$ cat src/rtl/md_issue_ctrl_pkg.sv
// ---------------------------------------------------------------------------
// md_issue_ctrl_pkg
//
// Shared definitions for the multiply/divide issue controller:
//   - OP_W        : width of the request / unit opcode field
//   - md_op_e     : request opcode encoding (MD_MULT .. MD_MFLO)
//   - md_start_e  : MdStart command encoding (START_NONE/START_MD/START_HILO)
//   - md_state_e  : controller FSM state encoding
//   - op_is_*     : small opcode classification helpers
// ---------------------------------------------------------------------------
package md_issue_ctrl_pkg;

    localparam int OP_W = 3;

    typedef enum logic [OP_W-1:0] {
        MD_MULT  = 3'd0,
        MD_MULTU = 3'd1,
        MD_DIV   = 3'd2,
        MD_DIVU  = 3'd3,
        MD_MTHI  = 3'd4,
        MD_MTLO  = 3'd5,
        MD_MFHI  = 3'd6,
        MD_MFLO  = 3'd7
    } md_op_e;

    typedef enum logic [1:0] {
        START_NONE = 2'd0,
        START_MD   = 2'd1,
        START_HILO = 2'd2
    } md_start_e;

    typedef enum logic [1:0] {
        ST_IDLE  = 2'd0,
        ST_ISSUE = 2'd1,
        ST_WAIT  = 2'd2
    } md_state_e;

    // Operations that occupy the unit for a multi-cycle busy window
    function automatic logic op_is_muldiv(input logic [OP_W-1:0] op);
        return (op == MD_MULT) || (op == MD_MULTU) ||
               (op == MD_DIV)  || (op == MD_DIVU);
    endfunction

    function automatic logic op_is_div(input logic [OP_W-1:0] op);
        return (op == MD_DIV) || (op == MD_DIVU);
    endfunction

    // mfhi/mflo never reach the unit; they are served straight from HI/LO
    function automatic logic op_is_read(input logic [OP_W-1:0] op);
        return (op == MD_MFHI) || (op == MD_MFLO);
    endfunction

endpackage

$ cat src/rtl/md_latency_check.sv
// ---------------------------------------------------------------------------
// md_latency_check
//
// Tracks the unit's busy window while the controller is in WAIT. Counts the
// edges on which busy is high, compares the count against the expected
// latency when busy falls, and aborts the wait if busy never drops.
//
// Ports:
//   clk        in   clock
//   rst_n      in   asynchronous active-low reset
//   in_wait    in   controller is in the WAIT state
//   busy       in   unit busy flag (MdBusy)
//   expected   in   expected busy length for the issued operation
//   done       out  WAIT ends this cycle (busy low or timeout)
//   violation  out  busy fell at the wrong count, or the timeout was hit
// ---------------------------------------------------------------------------
module md_latency_check
    import md_issue_ctrl_pkg::*;
#(
    parameter int TIMEOUT = 16,
    parameter int CNT_W   = $clog2(TIMEOUT + 1)
) (
    input  logic             clk,
    input  logic             rst_n,
    input  logic             in_wait,
    input  logic             busy,
    input  logic [CNT_W-1:0] expected,
    output logic             done,
    output logic             violation
);

    logic [CNT_W-1:0] count;
    logic             timeout_hit;

    // The count would reach TIMEOUT on this edge, so the wait is abandoned now
    assign timeout_hit = in_wait && busy && (count == CNT_W'(TIMEOUT - 1));

    assign done      = in_wait && (!busy || timeout_hit);
    assign violation = in_wait && ((!busy && (count != expected)) || timeout_hit);

    // Counter only runs across consecutive busy WAIT cycles; any exit from
    // WAIT (busy low or timeout) leaves it at zero for the next operation.
    always_ff @(posedge clk or negedge rst_n) begin
        if (!rst_n) begin
            count <= '0;
        end else if (in_wait && busy && !timeout_hit) begin
            count <= count + 1'b1;
        end else begin
            count <= '0;
        end
    end

endmodule

$ cat src/rtl/md_issue_ctrl.sv
// ---------------------------------------------------------------------------
// md_issue_ctrl
//
// Pipeline-side initiator for the multiply/divide unit. Accepts md-class
// instructions from EX, issues start pulses/opcodes/operands to the unit,
// stalls the pipeline while a result is pending, serves mfhi/mflo directly
// from the unit's HI/LO registers, cancels an issue on Flush and raises a
// sticky Error on protocol or latency violations.
//
// Parameters:
//   MULT_CYCLES  busy length expected for mult/multu
//   DIV_CYCLES   busy length expected for div/divu
//   TIMEOUT      WAIT-cycle limit before giving up on the unit
//
// Ports:
//   Clock, Reset_n      clock, asynchronous active-low reset
//   ReqValid/ReqOp      EX-stage md-class request and its opcode
//   ReqRs/ReqRt         request operands
//   Flush               kill the EX instruction
//   Stall               freeze F/D/E (combinational)
//   MdStart/MdEnable    start command to the unit and its qualifier
//   MdOp/MdRD1/MdRD2    opcode and operands presented to the unit
//   MdBusy/MdHI/MdLO    unit busy flag and result registers
//   ReadData/ReadValid  mfhi/mflo result (combinational)
//   Error               sticky violation flag
// ---------------------------------------------------------------------------
module md_issue_ctrl
    import md_issue_ctrl_pkg::*;
#(
    parameter int MULT_CYCLES = 5,
    parameter int DIV_CYCLES  = 10,
    parameter int TIMEOUT     = 16
) (
    input  logic            Clock,
    input  logic            Reset_n,
    input  logic            ReqValid,
    input  logic [OP_W-1:0] ReqOp,
    input  logic [31:0]     ReqRs,
    input  logic [31:0]     ReqRt,
    input  logic            Flush,
    output logic            Stall,
    output logic [1:0]      MdStart,
    output logic            MdEnable,
    output logic [OP_W-1:0] MdOp,
    output logic [31:0]     MdRD1,
    output logic [31:0]     MdRD2,
    input  logic            MdBusy,
    input  logic [31:0]     MdHI,
    input  logic [31:0]     MdLO,
    output logic [31:0]     ReadData,
    output logic            ReadValid,
    output logic            Error
);

    localparam int CNT_W = $clog2(TIMEOUT + 1);
    localparam logic [CNT_W-1:0] MULT_LAT = CNT_W'(MULT_CYCLES);
    localparam logic [CNT_W-1:0] DIV_LAT  = CNT_W'(DIV_CYCLES);

    md_state_e        state, state_next;
    md_start_e        start_q, start_next;
    logic [OP_W-1:0]  op_q, op_next;
    logic [31:0]      rd1_q, rd1_next;
    logic [31:0]      rd2_q, rd2_next;
    logic [CNT_W-1:0] exp_lat_q, exp_lat_next;
    logic             error_q, error_next;

    logic free;
    logic accept;
    logic lat_done;
    logic lat_violation;

    // WAIT with the unit idle is treated exactly like IDLE, so a new request
    // can be taken in the same cycle the previous result becomes available.
    assign free   = (state == ST_IDLE) || ((state == ST_WAIT) && !MdBusy);
    assign accept = free && ReqValid && !Flush;

    md_latency_check #(
        .TIMEOUT (TIMEOUT),
        .CNT_W   (CNT_W)
    ) u_latency_check (
        .clk       (Clock),
        .rst_n     (Reset_n),
        .in_wait   (state == ST_WAIT),
        .busy      (MdBusy),
        .expected  (exp_lat_q),
        .done      (lat_done),
        .violation (lat_violation)
    );

    // State and issue registers; everything returns to zero on reset so an
    // interrupted operation is simply dropped.
    always_ff @(posedge Clock or negedge Reset_n) begin
        if (!Reset_n) begin
            state     <= ST_IDLE;
            start_q   <= START_NONE;
            op_q      <= '0;
            rd1_q     <= '0;
            rd2_q     <= '0;
            exp_lat_q <= '0;
            error_q   <= 1'b0;
        end else begin
            state     <= state_next;
            start_q   <= start_next;
            op_q      <= op_next;
            rd1_q     <= rd1_next;
            rd2_q     <= rd2_next;
            exp_lat_q <= exp_lat_next;
            error_q   <= error_next;
        end
    end

    // Next-state logic. The state-specific transitions come first; an accepted
    // request then overrides them, which can only happen from IDLE or from an
    // idle-unit WAIT cycle.
    always_comb begin
        state_next   = state;
        start_next   = start_q;
        op_next      = op_q;
        rd1_next     = rd1_q;
        rd2_next     = rd2_q;
        exp_lat_next = exp_lat_q;
        error_next   = error_q || lat_violation;

        case (state)
            ST_ISSUE: begin
                start_next = START_NONE;
                if (Flush) begin
                    state_next = ST_IDLE;
                end else if (op_is_muldiv(op_q)) begin
                    state_next = ST_WAIT;
                end else begin
                    state_next = ST_IDLE;
                end
            end
            ST_WAIT: begin
                if (lat_done) begin
                    state_next = ST_IDLE;
                end
            end
            default: begin
                state_next = ST_IDLE;
            end
        endcase

        if (accept && !op_is_read(ReqOp)) begin
            state_next = ST_ISSUE;
            op_next    = ReqOp;
            rd1_next   = ReqRs;
            if (op_is_muldiv(ReqOp)) begin
                start_next   = START_MD;
                rd2_next     = ReqRt;
                exp_lat_next = op_is_div(ReqOp) ? DIV_LAT : MULT_LAT;
            end else begin
                start_next   = START_HILO;
                exp_lat_next = '0;
            end
        end
    end

    assign Stall    = ReqValid && ((state == ST_ISSUE) || ((state == ST_WAIT) && MdBusy));
    assign MdEnable = (state == ST_ISSUE) && !Flush;
    assign MdStart  = start_q;
    assign MdOp     = op_q;
    assign MdRD1    = rd1_q;
    assign MdRD2    = rd2_q;
    assign Error    = error_q;

    // The read path is purely combinational, so it is gated with Reset_n to
    // keep it quiet while reset is asserted.
    assign ReadValid = Reset_n && accept && op_is_read(ReqOp);
    assign ReadData  = ReadValid ? ((ReqOp == MD_MFHI) ? MdHI : MdLO) : 32'd0;

endmodule

$ cat config.mk
export PLATFORM = asap7
export DESIGN_NAME = md_issue_ctrl
export DESIGN_NICKNAME = d
export VERILOG_FILES = /design/src/rtl/md_issue_ctrl_pkg.sv /design/src/rtl/md_latency_check.sv /design/src/rtl/md_issue_ctrl.sv
export SDC_FILE = /design/constraint.sdc
export NUM_CORES = 1
export LEC_CHECK = 0
export ABC_AREA = 1
export BUFFER_PORTS_ARGS = -buffer_cell BUFx4_ASAP7_75t_R
export CORE_MARGIN = 1.2
export CORE_UTILIZATION = 44
export CORNER = BC
export DETAILED_ROUTE_END_ITERATION = 12
export GPL_ROUTABILITY_DRIVEN = 0
export GPL_TIMING_DRIVEN = 0
export PLACE_DENSITY = 0.76
export SLEW_MARGIN = 20
export SYNTH_ARGS = -nofsm -noshare
export SYNTH_HDL_FRONTEND = slang
export SYNTH_SLANG_ARGS = --single-unit
$ cat constraint.sdc
# times in ps, capacitances in fF
create_clock -name Clock -period 150 [get_ports Clock]
set_input_delay 22.5 -clock Clock [delete_from_list [all_inputs] [get_ports Clock]]
set_output_delay 22.5 -clock Clock [all_outputs]
set_load 2 [all_outputs]
Yosys cells after proc, flatten, opt, wreduce, memory -nomap -nowiden
Index checks and enable logic that the tools add are counted.
Cells by class
  add/sub/neg operators: 1
  equal/unequal tests: 13
  muxes and demuxes: 13
  reduce and logical (&&, ||, !) cells: 36
Operators by type and width (count)
  $mux W32: 2
  $logic_and A1 B1 Y1: 14
  $mux W2: 7
  $logic_or A1 B1 Y1: 13
  $eq A3 B2 Y1 const B: 4
  $mux W4: 2
  $eq A3 B1 Y1 const B: 2
  $eq A3 B3 Y1 const B: 2
  $logic_not A3 Y1: 2
  $add A5 B1 Y5 const B: 1
  $eq A5 B4 Y1 const B: 1
  $mux W5: 1
  $ne A5 B5 Y1: 1
  $logic_not A1 Y1: 4
  $pmux W2 S2: 1
  $ne A3 B3 Y1 const B: 1
  $eq A2 B1 Y1 const B: 1
  $eq A2 B2 Y1 const B: 1
  $logic_not A2 Y1: 1
  $reduce_and A2 Y1: 1
  $reduce_bool A2 Y1: 1
Word-level totals
  register bits after elaboration: 82
  word-level logic and storage cells: 71

Depth between registers and ports, before layout
Gate-level depths: netlist (run 1).
  depth in word-level cells: 8
  depth in mapped cells: 8
  mapped depth without buffers: 6

Hierarchy
Synthesis (run 1) repeated with hierarchy kept, for this count alone.
Unflattened totals
  cell total of the unflattened synthesis: 551
  area total of the unflattened synthesis: 73.498 um2
By module, submodules not included
  md_issue_ctrl: times used 1, cells each 516, area an instance 68.351 um2, seq. area each 28.052 um2
  md_latency_check: times used 1, cells each 35, area an instance 5.147 um2, seq. area each 1.895 um2

Worst setup path after synthesis (run 1)
No wires, ideal clock.
  kind: reg2out
  start point: reg state[0]
  end point: out ReadData[10]
  arrival time: 154.0 ps
  required time: 127.5 ps
  path slack: -26.5 ps
  cell stages (with the launch flop): 7
  cells stage by stage: DFFASRHQNx1 > INVx2 > NOR2x2 > AND3x1 > NAND3x1 > BUFx3 > NOR2x1
Between the ends
  cells in the longest elaborated chain, start to end: 8
Ends and longest elaborated chain
  from (decl): line md_issue_ctrl.sv:59  | md_state_e state, state_next;
  from (signal assigned): line md_issue_ctrl.sv:102  | state <= state_next;
  $eq A2 B2 Y1: line md_issue_ctrl.sv:74  | assign free = (state == ST_IDLE) || ((state == ST_WAIT) && !MdBusy);
  $logic_and A1 B1 Y1: line md_issue_ctrl.sv:74
  $logic_or A1 B1 Y1 *: line md_issue_ctrl.sv:74
  $logic_and A1 B1 Y1 * (2 in a row): line md_issue_ctrl.sv:75  | assign accept = free && ReqValid && !Flush;
  $logic_and A1 B1 Y1 * (2 in a row): line md_issue_ctrl.sv:170  | assign ReadValid = Reset_n && accept && op_is_read(ReqOp);
  $mux W32 *: line md_issue_ctrl.sv:171  | assign ReadData = ReadValid ? ((ReqOp == MD_MFHI) ? MdHI : MdLO) : 32'd0;
  to (decl): line md_issue_ctrl.sv:50  | output logic [31:0] ReadData,
Mark *: on every way between the ends. The rest lies on a longest branch, timed or not.

Worst setup path in the final report (run 1)
  start point: reg state[1]
  end point: out ReadData[8]
Same word-level chain as after synthesis.

==> reports/results.tsv, run 1 <==
metric	value	unit
XOR/XNOR share of the synthesized area	0.503	%
FMAX	4240	MHz
status	finished, violations left	
share of the synthesized area in the top cell type	46.9	%
CTS H-tree lvls	3	
Slew @ Worst Pin	188	ps
worst reg-to-reg path cell count	8	
drt first pass iters	4	
DP HPWL	1450	µm
die area	209	µm²
DR iter-0 viols	201	
vias in the first global route	5948	
Synth Area per Inst	0.138	µm²
Worst Slack Setup Final	-85.9	ps
Seq cells post-synth	79	
IO Port Bufs	240	
nets	1078	
hold_ws	-10.6	ps
Simple-Gate Fraction of Synth Area	22.9	%
Seq/Total Area, Yosys	46.9	%
failing checks	negative hold slack, negative setup slack	
Die Ht	14.4	µm
CP Class	reg -> out	
Fin. Hold Viols	3	
worst r2r dst	MdRD1[19]	
setup_tns	-5190	ps
pwr dens	22800	nW/µm²
Post-synth top cells	DFFASRHQNx1, INVx1, OAI21x1, NAND2x1, NOR2x1	
Mapped Area	63.8	µm²
busiest grt layer	M2	
Async SR Flop Fraction	100	%
Worst setup SP type	flip-flop	
Setup Viol. Count Final	107	
Root Driver	BUFx4	
Row Count	44	
largest family of logic cells by synthesized area	simple AND/OR/NAND/NOR gates	
Hold Crit Class	in -> async	
first-pass GRT wire length	3070	µm
Routed WL per cell	1.97	µm
IO Pins	241	
worst skew pair latency	47	ps
leading area contributor after synthesis	DFFASRHQNx1	
CTS clock-pin slew for the worst setup and hold paths	18	ps
CTS tree	built	
ANT cells	0	
Initial Utilization	44.8	%
Final Cycle Share	157	%
GRT M3 Usage	23.0	%
adder-cell area share of the yosys netlist	0	%
maxcap violations	0	
dpl cells	868	
Gate Count Post-Synth	462	
PnR Total Power	2.65	mW
RR Startpoint	state[0]	
crit path DAT	213	ps
area of the core	142	µm²
peak supply drop	0.00768	V
TritonCTS Sinks	79	
minimum clock period	236	ps
vias per cell	5.90	
Worst EP required	128	ps
GR Util All Layers	11.5	%
post-route ant nets	0	
synth unique cells	23	
Compound-Gate Fraction of Synth Area	20.6	%
CP endpoint kind	primary output	
WL final	2040	µm
leakage	70.0	nW
top_reg_cell synth	DFFASRHQNx1	
routed via count	6107	
largest net degree at the start of global routing	82	
Slew Viols, Final	0	
reg-to-reg slack, setup	-45	ps
GRT M2 Usage	24.5	%
Overflow after GRT	0	
Die Width	14.4	µm
Final Non-Filler Cells	1035	
Area growth, synth to finish	81.7	%
max_slew headroom	41.2	%
crit-path max FO	5	
# DRC	0	
top cells by area, synth	DFFASRHQNx1, OAI21x1, NAND2x1	
share of post-route cells with drive strength above 1	53.3	%
TritonCTS Buffers	9	
Worst Skew	2.72	ps
unrepaired setup endpoints after global routing	yes	
yosys warns	1	
M4 Resource Use GR	4.81	%
CTS Buffer Depth	2	
## placed cells by master (no fill, tap or decap)
master and count:
OAI22x1 1, AO21x1 2, OA211x2 1, BUFx12 2
XNOR2x2 1, BUFx4 206, NOR2x2 25, NAND3x2 3
NAND2x2 35, BUFx8 2, NAND3x1 2, INVx3 1
OA21x2 1, XOR2x2 1, BUFx12f 8, NOR2x1 19
AND3x1 34, AND3x4 1, AOI21x1 32, AND2x2 1
TIEHIx1 79, BUFx4f 24, INVx4 1, OAI21x1 76
BUFx3 66, DFFASRHQNx1 79, INVx2 3, NAND2x1 41
INVx1 77, BUFx6f 40, BUFx2 83
## worst max-delay path, stage by stage (launching register included)
cell,delay [ps]
DFFASRHQNx1,48
INVx2,12
NAND2x2,8
AND3x4,24
NAND3x2,21
BUFx6f,24
NOR2x1,10
BUFx4f,15
## stage by stage
step                      utilization [%]  instance area [µm²]  worst slack [ps]
final                                81.4                  116             -85.9
after global routing                 81.4                  116             -94.7
after CTS                            77.2                  110             -85.1
after detailed placement             68.2                 97.2             -62.2
after global placement               68.2                 97.2             -66.4
after floorplan                         -                 70.1             -16.0
## cell families (layout without fill, tap and decap cells)
group / after synthesis / after routing
AO/OA/AOI/OAI: 113 / 113
XOR/XNOR: 2 / 2
buffers and inverters: 107 / 513
flip-flops: 79 / 79
other: 1 / 79
AND/OR/NAND/NOR: 160 / 161
## worst max-delay path by stage
stage                     startpoint            to  slack [ps]  cells after the start
after floorplan             state[1]  ReadData[10]         -16                      6
after global placement       Reset_n  ReadData[17]         -66                      5
after detailed placement     Reset_n  ReadData[17]         -62                      5
after CTS                   state[1]  ReadData[19]         -85                      7
after global routing        state[0]   ReadData[6]         -95                      7
final                       state[1]   ReadData[8]         -86                      7
## final cells by class
type                            instances  area (µm²)
Buffer                                 25        3.69
Clock buffer                           15        1.88
Clock inverter                          1      0.0875
Fill cell                             597        26.4
Inverter                               81        3.62
Multi-Input combinational cell        276        31.9
Sequential cell                        79        29.9
Tap cell                               88        2.57
Tie cell                               79        3.46
Timing Repair Buffer                  391        38.8
## flip-flops by register name, indices dropped and copies added, names as in the netlist
name,cells
Error,1
MdRD2,32
MdRD1,32
state,2
MdStart,2
exp_lat_q,2
u_latency_check.count,5
MdOp,3
## metal layers
layer	routed length, µm	share of wire (%)
M2	716	35
M3	990	48
M4	237	12
M5	97	4.7
M6	0	0
M7	0	0
## where the power goes
part / switching (mW) / internal [mW] / leakage [nW]
Sequential: 0.102 / 0.832 / 8.99
Combinational: 0.485 / 0.643 / 59.4
Clock: 0.272 / 0.313 / 1.60
Total: 0.859 / 1.79 / 70.0
## timing repair
action                                  CTS  global route
gates cloned                             10             0
hold endpoints to repair                 71             8
setup buffers                            15            56
pin swaps                                 6             5
endpoints found under the setup margin  107           166
hold buffers                             69             3
resized for setup                       107            30
Note: power is estimated with default switching activity, not from simulation.
==> run 2, diff against run 1 <==
Settings changed: CORE_UTILIZATION 44 to 45, CTS_BUF_LIST set to BUFx8_ASAP7_75t_R, PLACE_DENSITY 0.76 to 0.78.
==> reports/results.tsv, run 2 (synthesized netlist as in run 1, its figures left out) <==
metric	value	unit
status	finished, violations left	
failing checks	negative hold slack, negative setup slack	
CTS tree	built	
WP depth	7	
CP Class	reg -> out	
area of the core	137	µm²
share of post-route cells with drive strength above 1	53.3	%
Worst setup SP type	flip-flop	
pre-CTS WS	-65.6	ps
Filler cells	531	
pwr dens	22200	nW/µm²
Row Count	43	
Hold Crit Class	in -> async	
vias in the first global route	5870	
FMAX	4340	MHz
Area growth, synth to finish	81.2	%
CP Buf/Inv Count	3	
crit-path max FO	7	
die area	205	µm²
routed via count	5940	
crit path DAT	208	ps
Worst Skew	2.52	ps
IO Port Bufs	240	
ANT cells	0	
Slew @ Worst Pin	186	ps
drt first pass iters	4	
Fin. Hold Viols	2	
Setup Viol. Count Final	110	
worst skew pair latency	41	ps
Slew Viols, Final	0	
Root Driver	BUFx8	
largest net degree at the start of global routing	81	
max_slew headroom	41.8	%
commonest non-fill, non-tap cell in the layout	BUFx4	
WL final	2050	µm
maxcap violations	0	
M3 Wirelength	1010	µm
post-route ant nets	0	
CP Launch Point	state[0]	
PnR Total Power	2.57	mW
Die Ht	14.3	µm
Largest delay share family, worst path	simple AND/OR/NAND/NOR gates	
CP endpoint kind	primary output	
leakage	72.1	nW
IO Pins	241	
minimum clock period	230	ps
Final Cycle Share	154	%
Initial Utilization	46.5	%
worst reg-to-reg path cell count	10	
wl on M2	683	µm
CTS clock-pin slew for the worst setup and hold paths	12	ps
Die Width	14.3	µm
TritonCTS Buffers	9	
TritonCTS Sinks	79	
GR Util All Layers	12.2	%
DR iter-0 viols	153	
nets	1022	
first-pass GRT wire length	3210	µm
peak supply drop	0.0108	V
worst r2r dst	MdRD1[10]	
RR Startpoint	state[1]	
CTS H-tree lvls	3	
# DRC	0	
DP HPWL	1460	µm
Worst EP required	128	ps
Worst Slack Setup Final	-80.3	ps
slowest stage delay, CP	46	ps
Overflow after GRT	0	
Routed WL per cell	2.11	µm
worst-path cell chain	INVx2, NOR2x2, AND3x4, NAND3x2, BUFx6f, NOR2x2, BUFx6f	
reg-to-reg slack, setup	-47	ps
hold_ws	-2.86	ps
vias per cell	6.09	
CTS Buffer Depth	2	
commonest non-fill, non-tap cells in the layout	BUFx4, DFFASRHQNx1, TIEHIx1, INVx1, OAI21x1	
unrepaired setup endpoints after global routing	yes	
CP max stage cell	DFFASRHQNx1	
WL M4	259	µm
## run 2: cell count changes in the layout (fill, tap and decap cells not counted), sizes merged
| cell | delta |
|---|---|
| BUF | -59 |
| INV | +2 |
| NAND3 | -1 |
## run 2: final cells by class
| type | instances | area [µm²] | share of cell area (%) |
|---|---|---|---|
| Tie cell | 79 | 3.46 | 2.99 |
| Clock inverter | 3 | 0.146 | 0.126 |
| Tap cell | 86 | 2.51 | 2.17 |
| Clock buffer | 11 | 1.92 | 1.66 |
| Sequential cell | 79 | 29.9 | 25.9 |
| Inverter | 81 | 3.62 | 3.13 |
| Timing Repair Buffer | 337 | 36.6 | 31.6 |
| Buffer | 24 | 4.13 | 3.57 |
| Multi-Input combinational cell | 275 | 33.3 | 28.8 |
## run 2: worst max path at each step
stage / to / slack (ps)
floorplan: ReadData[10] / -16
global placement: ReadData[15] / -68
global route: ReadData[15] / -86
CTS: ReadData[15] / -79
finish: ReadData[15] / -80
detailed placement: ReadData[10] / -66
## run 2: metal layers
| layer | up-vias | global-route usage [%] | share of wire, % |
|---|---|---|---|
| M7 | - | 0 | 0 |
| M6 | 0 | 0 | 0 |
| M1 | 2200 | - | - |
| M2 | 3160 | 24.6 | 33 |
| M4 | 101 | 6.43 | 13 |
| M5 | 0 | 4.15 | 5.1 |
| M3 | 479 | 24.8 | 49 |
## run 2: power by group
part	internal, mW	total [mW]	switching [mW]
sequential	0.836	0.960	0.125
combinational	0.555	1.00	0.448
clock	0.335	0.606	0.270
total	1.73	2.57	0.843
## run 2: repair_timing
| item | CTS | global route |
|---|---|---|
| endpoints found under the setup margin | 106 | 113 |
| gates resized for setup | 169 | 38 |
| hold buffers | 42 | 13 |
| gates cloned | 15 | 1 |
| hold endpoints to repair | 42 | 13 |
| setup buffers | 26 | 5 |
| pin swaps | 7 | 6 |
## run 2: per-stage QoR
stage,std cells,utilization (%),TNS (ps),instance area [µm²]
finish,975,84.2,-5520,116
global route,975,84.2,-6215,116
CTS,962,82.3,-5339,113
detailed placement,866,70.7,-3582,97.1
global placement,866,70.7,-3614,97.1
floorplan,540,-,-1236,70.1
==> run 3, diff against run 2 <==
Settings changed: ABC_AREA 1 to not set, BUFFER_PORTS_ARGS -buffer_cell BUFx4_ASAP7_75t_R to not set, CORE_MARGIN 1.2 to 2.5, CORE_UTILIZATION 45 to 58, DONT_BUFFER_PORTS set to 1, PLACE_DENSITY 0.78 to 0.76.
==> reports/results.tsv, run 3 <==
metric	value	unit
M4 Resource Use GR	11.7	%
IO Port Bufs	0	
CP Class	reg -> out	
GRT M3 Usage	17.0	%
Slew @ Worst Pin	127	ps
GRT M2 Usage	15.6	%
leakage	42.1	nW
max_slew headroom	60.2	%
Post-synth top cells	DFFASRHQNx1, INVx1, OA21x2, AND3x1, AO21x1	
routed via count	5092	
vias per cell	6.98	
FMAX	4670	MHz
Mapped Area	61.8	µm²
Int Pwr	1.48	mW
status	finished, violations left	
commonest non-fill, non-tap cells in the layout	BUFx2, DFFASRHQNx1, TIEHIx1	
combinational fraction of design power	30.7	%
area of the core	102	µm²
CTS H-tree lvls	3	
yosys warns	1	
crit path DAT	192	ps
Routed WL per cell	2.70	µm
largest net degree at the start of global routing	80	
failing checks	negative setup slack	
Row Count	37	
top_reg_cell synth	DFFASRHQNx1	
peak supply drop	0.0177	V
maxcap violations	0	
Final Cell Area	80.1	µm²
share of post-route cells with drive strength above 1	45.6	%
Worst setup SP type	flip-flop	
Setup Viol. Count Final	107	
CTS clock-pin slew for the worst setup and hold paths	13	ps
WL final	1970	µm
vias in the first global route	4843	
clock power share	27.5	%
IO Pins	241	
most frequent cell after synthesis	DFFASRHQNx1	
TritonCTS Sinks	79	
top cells by area, synth	DFFASRHQNx1, OA21x2, AND3x1	
# DRC	0	
leading area contributor after synthesis	DFFASRHQNx1	
Async SR Flop Fraction	100	%
Root Driver	BUFx8	
Die Ht	15.3	µm
Reg power frac	41.8	%
Worst Slack Setup Final	-64.2	ps
nets	787	
first-pass GRT wire length	2810	µm
Hold Crit Class	in -> reg	
Slew Viols, Final	0	
ANT cells	0	
Initial Utilization	60.3	%
crit-path max FO	10	
share of the synthesized area in the top cell type	48.4	%
switching share of total power	33.4	%
unrepaired setup endpoints after global routing	yes	
die area	235	µm²
Cell Area, Placed	67.9	µm²
Final Cycle Share	143	%
Worst EP required	128	ps
drt first pass iters	3	
CP endpoint kind	primary output	
Seq/Total Area, Yosys	48.4	%
worst skew pair latency	41	ps
Worst Skew	2.43	ps
reg-to-reg slack, setup	-29	ps
Seq cells post-synth	79	
DP HPWL	1490	µm
pwr dens	27800	nW/µm²
Area growth, synth to finish	29.5	%
post-route ant nets	0	
busiest grt layer	M3	
Die Width	15.3	µm
Filler cells	463	
synth unique cells	29	
minimum clock period	214	ps
worst reg-to-reg path cell count	7	
CTS tree	built	
hold depth	2	
P_sw	0.743	mW
Gate Count Post-Synth	457	
DR iter-0 viols	173	
CTS Buffer Depth	2	
Overflow after GRT	0	
Synth Area per Inst	0.135	µm²
commonest non-fill, non-tap cell in the layout	BUFx2	
GR Util All Layers	9.75	%
TritonCTS Buffers	9	
hold_ws	1.59	ps
Fin. Hold Viols	0	
[run 3: changes by cell type after synthesis, sizes merged, moves of 30 or more]
cell,delta
OR3,+36
NAND2,-72
OAI21,-75
OA21,+66
AND2,+34
AO21,+65
NOR2,-39
AOI21,-30
[run 3: metrics by stage]
step	util, %	total power [mW]	cells	TNS, ps	setup slack [ps]
after floorplan	-	1.45	535	-2269	-37.2
after global placement	66.3	1.52	609	-3977	-56.9
after detailed placement	66.3	1.52	609	-4101	-58.5
after CTS	76.7	2.22	717	-3517	-63.1
after global routing	78.1	2.29	730	-4205	-69.7
final	78.1	2.22	730	-3742	-64.2
[run 3: power groups by stage]
stage | Clock (mW) | Sequential (mW) | Combinational (mW)
2_1_floorplan | 0 | 0.936 | 0.513
3_3_place_gp | 0 | 0.940 | 0.575
3_5_place_dp | 0 | 0.942 | 0.581
4_1_cts | 0.613 | 0.927 | 0.676
5_1_grt | 0.634 | 0.934 | 0.719
6_report | 0.611 | 0.928 | 0.683
[run 3: path summary, 6_finish.rpt]
kind                       startpoint           to
setup / recovery             state[0]  ReadData[8]
hold / removal              ReqRt[22]    MdRD2[22]
setup reg to reg             state[1]    MdRD2[29]
hold reg to reg               MdOp[1]      MdOp[1]
max in group asynchronous     Reset_n    MdRD1[19]
min in group asynchronous     Reset_n    MdRD2[21]
[run 3: cells by family after synthesis]
kind of cell / Yosys count / share of synthesized area, %
compound gates: 143 / 23.4
xor+xnor: 1 / 0.259
simple gates: 124 / 17.9
buf+inv: 109 / 9.88
other cells: 1 / 0.0708
flops: 79 / 48.4
[run 3: critical path, stage by stage (launching register included)]
cell	delay, ps
DFFASRHQNx1	45
NAND2x1	11
AOI211x1	16
AND4x2	37
BUFx4f	21
AND2x2	19
[run 3: layer usage]
metal	vias up	routed length [µm]
M7	-	0
M6	0	0
M5	0	176
M4	133	477
M3	544	817
M2	2607	503
M1	1808	-
[run 3: repair_timing]
item,in CTS,in global routing
pin swaps,7,12
endpoints found under the hold margin,146,4
setup endpoints to repair,106,108
setup buffers,14,13
hold buffers,67,2
cloned,11,0
[run 3: area by class of cell]
cell class	count	area, µm²	share of cell area (%)
timing repair buffer	103	8.75	10.9
multi-input combinational	271	26.8	33.5
tie	79	3.46	4.32
clock inverter	7	0.583	0.728
buffer	33	3.41	4.26
clock buffer	9	1.57	1.97
sequential	79	29.9	37.4
inverter	75	3.35	4.19
tap	74	2.16	2.70
